$ cat config.mk
export PLATFORM = ihp-sg13g2
export DESIGN_NAME = ac97_codec_responder
export DESIGN_NICKNAME = d
export VERILOG_FILES = /design/src/rtl/ac97_codec_responder.sv
export SDC_FILE = /design/constraint.sdc
export NUM_CORES = 2
export LEC_CHECK = 0
export ABC_AREA = 0
export BUFFER_PORTS_ARGS = -buffer_cell sg13g2_buf_2
export CORE_MARGIN = 20
export CORE_UTILIZATION = 60
export DETAILED_ROUTE_END_ITERATION = 7
export PLACE_DENSITY = 0.88
export REMOVE_ABC_BUFFERS = 1
export SETUP_SLACK_MARGIN = 0.1
export SLEW_MARGIN = 0
export SYNTH_ARGS = -nofsm -noshare
export SYNTH_HDL_FRONTEND = slang
export SYNTH_SLANG_ARGS = --single-unit
$ cat constraint.sdc
create_clock -name clk_i -period 3.5 [get_ports clk_i]
set_input_delay 0.7 -clock clk_i [delete_from_list [all_inputs] [get_ports clk_i]]
set_output_delay 0.7 -clock clk_i [all_outputs]
set_load 0.03 [all_outputs]
$ cat src/rtl/ac97_codec_responder.sv
// ac97_codec_responder: codec end of the AC-link; generates BIT_CLK, decodes controller
// frames into a 64-entry register file and PCM outputs, and returns slots 0-4 on SDATA_IN.
module ac97_codec_responder #(
    parameter int BITCLK_DIV   = 4,
    parameter int READY_FRAMES = 4
) (
    input  logic        clk_i,
    input  logic        RESET,
    output logic        BIT_CLK,
    input  logic        SYNC,
    input  logic        SDATA_OUT,
    output logic        SDATA_IN,
    input  logic [19:0] adc_left,
    input  logic [19:0] adc_right,
    output logic [19:0] pcm_left,
    output logic [19:0] pcm_right,
    output logic        pcm_valid,
    output logic        reg_wr,
    output logic [6:0]  reg_wr_addr,
    output logic [15:0] reg_wr_data,
    output logic        codec_ready,
    output logic        frame_err
);
    localparam int DW = (BITCLK_DIV > 1) ? $clog2(BITCLK_DIV) : 1;
    localparam int RW = $clog2(READY_FRAMES + 1);

    typedef enum logic {HUNT, LOCK} state_t;

    state_t        state_q, state_d;
    logic [DW-1:0] div_q, div_d;
    logic          bclk_q, bclk_d;
    logic [1:0]    sync_s_q, sdo_s_q;
    logic          sync_last_q, sync_last_d;
    logic [7:0]    idx_q, idx_d, smp_idx_q, smp_idx_d;
    logic          tx_en_q, tx_en_d;
    logic [254:0]  rx_q, rx_d;
    logic [255:0]  txsr_q, txsr_d;
    logic          sdi_q, sdi_d;
    logic          resp_q, resp_d;
    logic [6:0]    resp_addr_q, resp_addr_d;
    logic [RW-1:0] rdy_cnt_q, rdy_cnt_d;
    logic          ready_q, ready_d;
    logic [19:0]   pcm_l_q, pcm_l_d, pcm_r_q, pcm_r_d;
    logic          pcm_v_q, pcm_v_d, wr_q, wr_d, ferr_q, ferr_d;
    logic [6:0]    wr_addr_q, wr_addr_d;
    logic [15:0]   wr_data_q, wr_data_d;
    logic [15:0]   regs_q [64];

    logic          tc, rise, fall, sync_rise, aligned, misalign, frame_end;
    logic          is_cmd, do_wr, do_rd, do_pcm, load;
    logic [255:0]  frame, tx_frame;
    logic [6:0]    addr;

    function automatic logic [15:0] rst_val(input logic [5:0] e);
        return (e == 6'h00) ? 16'h0D50 :
               (e == 6'h13) ? 16'h000F :
               (e == 6'h3E) ? 16'h4E53 :
               (e == 6'h3F) ? 16'h4350 : 16'h0000;
    endfunction

    assign tc        = (div_q == DW'(BITCLK_DIV - 1));
    assign rise      = tc & ~bclk_q;
    assign fall      = tc & bclk_q;
    assign sync_rise = sync_s_q[1] & ~sync_last_q;
    assign aligned   = (state_q == LOCK);
    // Index 0 as the next expected sample means the previous frame ended cleanly at 255.
    assign misalign  = fall & sync_rise & aligned & (idx_q != 8'd0);
    assign frame_end = fall & aligned & ~sync_rise & (idx_q == 8'd255);
    assign frame     = {rx_q, sdo_s_q[1]};

    assign addr   = frame[238:232];
    assign is_cmd = frame[255] & frame[254] & ~addr[0];
    assign do_wr  = frame_end & is_cmd & ~frame[239] & frame[253] &
                    (addr != 7'h00) & (addr != 7'h7C) & (addr != 7'h7E);
    assign do_rd  = frame_end & is_cmd & frame[239];
    assign do_pcm = frame_end & frame[255] & frame[252] & frame[251];
    assign load   = rise & tx_en_q & (smp_idx_q == 8'd0);

    assign tx_frame = ready_q ? {ready_q, resp_q, resp_q, ready_q, ready_q, 11'b0,
                                 resp_q ? {1'b0, resp_addr_q, 12'b0} : 20'b0,
                                 resp_q ? {regs_q[resp_addr_q[6:1]], 4'b0} : 20'b0,
                                 adc_left, adc_right, 160'b0} : 256'b0;

    always_comb begin
        state_d     = (fall & sync_rise) ? LOCK : state_q;
        div_d       = tc ? '0 : div_q + 1'b1;
        bclk_d      = tc ? ~bclk_q : bclk_q;
        sync_last_d = fall ? sync_s_q[1] : sync_last_q;
        idx_d       = fall ? (sync_rise ? 8'd1 : idx_q + 8'd1) : idx_q;
        smp_idx_d   = fall ? (sync_rise ? 8'd0 : idx_q) : smp_idx_q;
        tx_en_d     = fall ? (state_d == LOCK) : tx_en_q;
        rx_d        = fall ? frame[254:0] : rx_q;
        txsr_d      = load ? {tx_frame[254:0], 1'b0} : (rise ? {txsr_q[254:0], 1'b0} : txsr_q);
        sdi_d       = rise ? (load ? tx_frame[255] : tx_en_q & txsr_q[255]) : sdi_q;
        resp_d      = do_rd | (resp_q & ~load);
        resp_addr_d = do_rd ? addr : resp_addr_q;
        rdy_cnt_d   = (frame_end & ~ready_q) ? rdy_cnt_q + 1'b1 : rdy_cnt_q;
        ready_d     = ready_q | (frame_end & (rdy_cnt_q == RW'(READY_FRAMES - 1)));
        pcm_l_d     = do_pcm ? frame[199:180] : pcm_l_q;
        pcm_r_d     = do_pcm ? frame[179:160] : pcm_r_q;
        pcm_v_d     = do_pcm;
        wr_d        = do_wr;
        wr_addr_d   = do_wr ? addr : wr_addr_q;
        wr_data_d   = do_wr ? frame[219:204] : wr_data_q;
        ferr_d      = misalign;
    end

    always_ff @(posedge clk_i) begin
        if (RESET) begin
            state_q     <= HUNT;
            div_q       <= '0;
            bclk_q      <= 1'b0;
            sync_s_q    <= 2'b00;
            sdo_s_q     <= 2'b00;
            sync_last_q <= 1'b0;
            idx_q       <= 8'd0;
            smp_idx_q   <= 8'd0;
            tx_en_q     <= 1'b0;
            rx_q        <= '0;
            txsr_q      <= '0;
            sdi_q       <= 1'b0;
            resp_q      <= 1'b0;
            resp_addr_q <= 7'd0;
            rdy_cnt_q   <= '0;
            ready_q     <= 1'b0;
            pcm_l_q     <= 20'd0;
            pcm_r_q     <= 20'd0;
            pcm_v_q     <= 1'b0;
            wr_q        <= 1'b0;
            wr_addr_q   <= 7'd0;
            wr_data_q   <= 16'd0;
            ferr_q      <= 1'b0;
        end else begin
            state_q     <= state_d;
            div_q       <= div_d;
            bclk_q      <= bclk_d;
            sync_s_q    <= {sync_s_q[0], SYNC};
            sdo_s_q     <= {sdo_s_q[0], SDATA_OUT};
            sync_last_q <= sync_last_d;
            idx_q       <= idx_d;
            smp_idx_q   <= smp_idx_d;
            tx_en_q     <= tx_en_d;
            rx_q        <= rx_d;
            txsr_q      <= txsr_d;
            sdi_q       <= sdi_d;
            resp_q      <= resp_d;
            resp_addr_q <= resp_addr_d;
            rdy_cnt_q   <= rdy_cnt_d;
            ready_q     <= ready_d;
            pcm_l_q     <= pcm_l_d;
            pcm_r_q     <= pcm_r_d;
            pcm_v_q     <= pcm_v_d;
            wr_q        <= wr_d;
            wr_addr_q   <= wr_addr_d;
            wr_data_q   <= wr_data_d;
            ferr_q      <= ferr_d;
        end
    end

    always_ff @(posedge clk_i) begin
        if (RESET)
            for (int i = 0; i < 64; i++) regs_q[i] <= rst_val(6'(i));
        else if (do_wr)
            regs_q[addr[6:1]] <= frame[219:204];
    end

    assign BIT_CLK     = bclk_q;
    assign SDATA_IN    = sdi_q;
    assign pcm_left    = pcm_l_q;
    assign pcm_right   = pcm_r_q;
    assign pcm_valid   = pcm_v_q;
    assign reg_wr      = wr_q;
    assign reg_wr_addr = wr_addr_q;
    assign reg_wr_data = wr_data_q;
    assign codec_ready = ready_q;
    assign frame_err   = ferr_q;
endmodule

# ---- After elaboration in Yosys (flattened, before gate mapping)
# Memory sizes are Yosys's and may differ from the RTL's. A register that Yosys moved wholly into a read port is not among the register bits.
# Index checks and enable logic that the tools add are counted.
# Widths: inputs -> output; s select.
dict set report totals {
  ram_bits 1024
  n_memories 1
  word_cells 93
  out_inout_bits 69
  reg_bits 615
}
dict set report op_classes {
  reduce_logical 6
  muxes 19
  eq_ne 5
  addsub 3
  bitwise_logic 36
}
# memory depth word_bits read_ports rd_clocked_by_memory_dff wr line_no
set mem_list {}
lappend mem_list {regs_q 64 16 1 1 64 47} ;# logic [15:0] regs_q [64];
# operator n
set op_table {}
lappend op_table {{$mux 256} 3}
lappend op_table {{$and 1x1->1} 27}
lappend op_table {{$mux 20} 1}
lappend op_table {{$mux 19} 1}
lappend op_table {{$mux 6} 3}
lappend op_table {{$mux 16} 1}
lappend op_table {{$mux 8} 2}
lappend op_table {{$reduce_or 16->1} 1}
lappend op_table {{$ne 7x7->1 const B} 2}
lappend op_table {{$add 8x1->8 const B} 1}
lappend op_table {{$eq 8x8->1 const B} 1}
lappend op_table {{$logic_not 8->1} 1}
lappend op_table {{$mux 1} 8}
lappend op_table {{$reduce_bool 8->1} 1}
lappend op_table {{$not 1->1} 7}
lappend op_table {{$reduce_bool 7->1} 1}
lappend op_table {{$add 3x1->3 const B} 1}
lappend op_table {{$eq 3x2->1 const B} 1}
lappend op_table {{$add 2x1->2 const B} 1}
lappend op_table {{$eq 2x2->1 const B} 1}
lappend op_table {{$or 1x1->1} 2}
lappend op_table {{$reduce_bool 2->1} 1}
lappend op_table {{$reduce_or 2->1} 1}

# ---- Logic depth before layout (Yosys ltp)
dict set report depth {
  ltp_word 16
  mapped_depth 14
  mapped_depth_nobuf 6
}

# ---- Worst setup path before layout
# OpenSTA, ideal clock, no wires.
dict set report synth_path {
  kind {reg2reg}
  from {register bclk_q, in the netlist BIT_CLK}
  to {memory regs_q[11][9]}
  arrival_ns 1.675
  synth_period_minus_slack_ns 1.802
  n_path_buf 8
  slack_ns 1.698
  required_time_ns 3.373
  path_stages_with_launch 15
  cell_sequence {dfrbpq_1 -> buf_8 -> and3_2 -> buf_8 -> and4_1 -> buf_8 -> nand4_1 -> buf_4 -> buf_16 -> buf_8 -> nor4_2 -> buf_8 -> buf_16 -> nand2_1 -> o21ai_1}
}
# element line_no
set synth_rtl {}
lappend synth_rtl {{from (decl)} 31} ;# logic bclk_q, bclk_d;
lappend synth_rtl {{from (signal assigned)} 136} ;# bclk_q <= bclk_d;
lappend synth_rtl {{to (decl)} 47}

==> flow_summary_export.csv <==
group,metric,value,unit
floorplanning,tap_cells,0,
detailed_routing,vias_per_cell,6.430,
grt,grt_max_degree,17,
clocking,clk_latency,0.44,ns
status,outcome,"complete, but fails checks",
grt,grt_pass1_wl,439000,um
grt,antenna_found_initial,1,
power_and_ir_drop,power_leakage,5.206,uW
synth,synth_area_leader_cell,"dfrbpq_1",
floorplanning,die_h,510.3,um
power_and_ir_drop,p_clk_share,39.9,%
status,violations,"fanout limit",
grt,grt.total_usage,14.12,%
finish,n_fill_cell,8925,
synth,yosysWarnings,1,
critical_path,worstPathArrival,3.22,ns
finish,area_growth,14.47,%
timing,period_share,84.62,%
timing,rsz0062_at_grt,"no",
synth,syn_avg_cell_area,17.93,sq um
finish,multiInputGateArea,0.05131,sq mm
power_and_ir_drop,p_switching,5570,uW
power_and_ir_drop,pwr-share-seq,58.7,%
finish,seq_area,0.07040,sq mm
finish,drive_gt1_share,9.654,%
clocking,cts_root_buf,"buf_16",
finish,design_area,0.1519,sq mm
power_and_ir_drop,p_per_area,250.0,mW/mm^2
grt,gr-total-overflow,0,
power_and_ir_drop,peakVddDrop,11.06,mV
detailed_routing,vias,60470,
timing,max_freq,337.7,MHz
detailed_routing,metal4_length,27090,um
synth,syn_area,0.1327,sq mm
detailed_routing,wl_metal2,144100,um
timing,tightest_slew,0.7363,ns
critical_path,reg2reg_depth,10,
synth,ys_seq_area_share,53.04,%
critical_path,crit_path_end_kind,"register",
synth,synth.distinct_cells,36,
timing,hold_viol,0,
power_and_ir_drop,power.share.switching,14.66,%
critical_path,ff2ff_setup_slack,0.54,ns
clocking,cts_tree,"built",
timing,drv_slew,0,
floorplanning,start_util,60.75,%
clocking,cts_resized,0,
timing,fin_crit,2.962,ns
detailed_routing,wirelength,292200,um
detailed_routing,firstDrtPassIters,5,
placed_design,placed_area,0.1410,sq mm
floorplanning,core-area,0.2185,sq mm
detailed_routing,drtIter0Drc,5207,
finish,layout_common_cells,"2284 x nand2_1, 1437 x dfrbpq_1, 1437 x tiehi",
synth,yosysTopAreaCellShare,53.04,%
clocking,clock_path_buffers,4,
worst_hold_path,whs_path_depth,2,
critical_path,critical_path.startpoint_type,"register",
finish,layout_commonest_cell,"nand2_1",
worst_hold_path,hold_end,"rx_q[132]",
synth,ys_seq_elements,1437,
detailed_routing,wl_per_cell,31.07,um
clocking,cts_setup_buffers,0,
finish,fin_cells,9405,
placed_design,dpl.cell_count,9163,
power_and_ir_drop,power,37990,uW
critical_path,crit_fanout,8,
floorplanning,rows,123,
critical_path,critical_path_class,"register to register",
timing,slew_headroom,70.63,%
synth,synthCells,7403,
timing,drv_fanout,1,
critical_path,crit_required,3.76,ns
placed_design,hpwlAfterDp,210200,um
power_and_ir_drop,p_int,32410,uW
timing,skew,0.03476,ns
clocking,h-tree-depth,5,
timing,setup_viol,0,
synth,synthTopCellsByArea,"dfrbpq_1 53%, nand2_1 12%, o21ai_1 7.1%, mux4_1 6.4%, buf_8 3.6%",
worst_hold_path,min-delay-start,"rx_q[131]",
finish,antenna_cells,0,
power_and_ir_drop,pwr-share-comb,1.4,%
flow_run,timing.max_cap.violations,0,
worst_hold_path,hold_path_class,"register to register",
floorplanning,dieArea,0.2604,sq mm
clocking,clk_pin_slew_worst_paths,0.03,ns
critical_path,rr_endpoint,"regs_q[48][7]",
detailed_routing,ant_nets,0,
clocking,clock-sinks,1437,
clocking,cts_hold_buf,0,
floorplanning,pin_count,113,
placed_design,portBuffers,112,
detailed_routing,drc,0,
finish,nNetsFinal,9438,
grt,grt_pass1_vias,57940,
floorplanning,die_w,510.3,um
critical_path,r2r_start,"div_q[0]",
detailed_routing,dr_wl_metal3,119700,um
synth,ys.flop_type,"dfrbpq_1",
placed_design,place_congestion,0.5223,
clocking,cts_buffers,229,
[through the flow]
step	TNS [ns]	util [%]	hold slack (ns)	setup slack, ns
3_5_place_dp	0	64.52	0.2537	0.7158
3_3_place_gp	0	64.52	0.2600	0.7595
6_report	0	69.54	0.2578	0.5384
5_1_grt	0	69.54	0.1383	0.3047
2_1_floorplan	-7595.02	-	0.2432	-9.859
4_1_cts	0	69.54	0.1408	0.4626
[worst max path at each step]
| stage | start | depth (start not counted) | end |
|---|---|---|---|
| finish | div_q[0] | 10 | regs_q[48][7] |
| detailed placement | RESET | 7 | regs_q[52][3] |
| global route | div_q[0] | 10 | regs_q[52][1] |
| global placement | RESET | 8 | regs_q[1][4] |
| CTS | div_q[0] | 10 | regs_q[52][1] |
| floorplan | RESET | 4 | txsr_q[206] |
[worst max-delay path: stages (launching register included)]
cell and delay [ns]:
dfrbpq_1 0.24, and3_2 0.25, and4_1 0.26, nand4_1 0.21, buf_2 0.26, buf_1 0.23, buf_1 0.23, nor4_2 0.61
buf_1 0.32, nand2_2 0.10, o21ai_1 0.07
[layout make-up]
cell class	instances	share of cell area, %
clock buffer	242	7.211
inverter	41	0.1469
multi-input combinational	5123	33.77
sequential	1437	46.34
tie	1437	6.865
timing repair buffer	1125	5.668
[power by group through the flow]
| stage | combinational (uW) | clock, uW | sequential (uW) |
|---|---|---|---|
| after floorplan | 285 | 0 | 22500 |
| after global placement | 457 | 0 | 22500 |
| after detailed placement | 466 | 0 | 22500 |
| after CTS | 475 | 15100 | 22300 |
| after global routing | 597 | 15700 | 22300 |
| final | 535 | 15100 | 22300 |
[cells in the mapped netlist, types with 35 or more instances]
cell and number:
nand2b_1 70, mux4_1 223, o21ai_1 1036, nor2_1 178
inv_1 41, mux2_1 78, buf_8 205, nand2_1 2284
buf_4 45, a22oi_1 35, nand2_2 416, a21oi_1 460
buf_1 357, nor4_2 63, nor3_1 48, nor4_1 68
buf_2 168, dfrbpq_1 1437
[kinds of logic after synthesis]
kind of cell | count (synthesis) | synth area share [%]
AND/OR/NAND/NOR | 3246 | 20.20
other | 1 | 0.005468
multiplexers | 301 | 7.468
flip-flops | 1437 | 53.04
AO/OA/AOI/OAI | 1566 | 10.88
XOR/XNOR | 10 | 0.1094
buffers and inverters | 842 | 8.293
[sequential cells by signal, summed over array words and instances, names as in the netlist, 2 cells and up, named ones only]
name and flops:
div_q 2, idx_q 8, pcm_left 20, pcm_right 20
rdy_cnt_q 3, reg_wr_addr 7, reg_wr_data 16, regs_q 976
resp_addr_q 7, rx_q 255, sdo_s_q 2, smp_idx_q 8
sync_s_q 2, txsr_q 95
[per-layer routing]
layer   up-vias  GRT usage (%)  share of wire (%)
Metal1    28710              -                  -
Metal2    28160          35.64                 49
Metal3     3501          20.78                 41
Metal4      112          1.476                9.3
Metal5        -         0.1080               0.49
(Power assumes the default switching activity.)
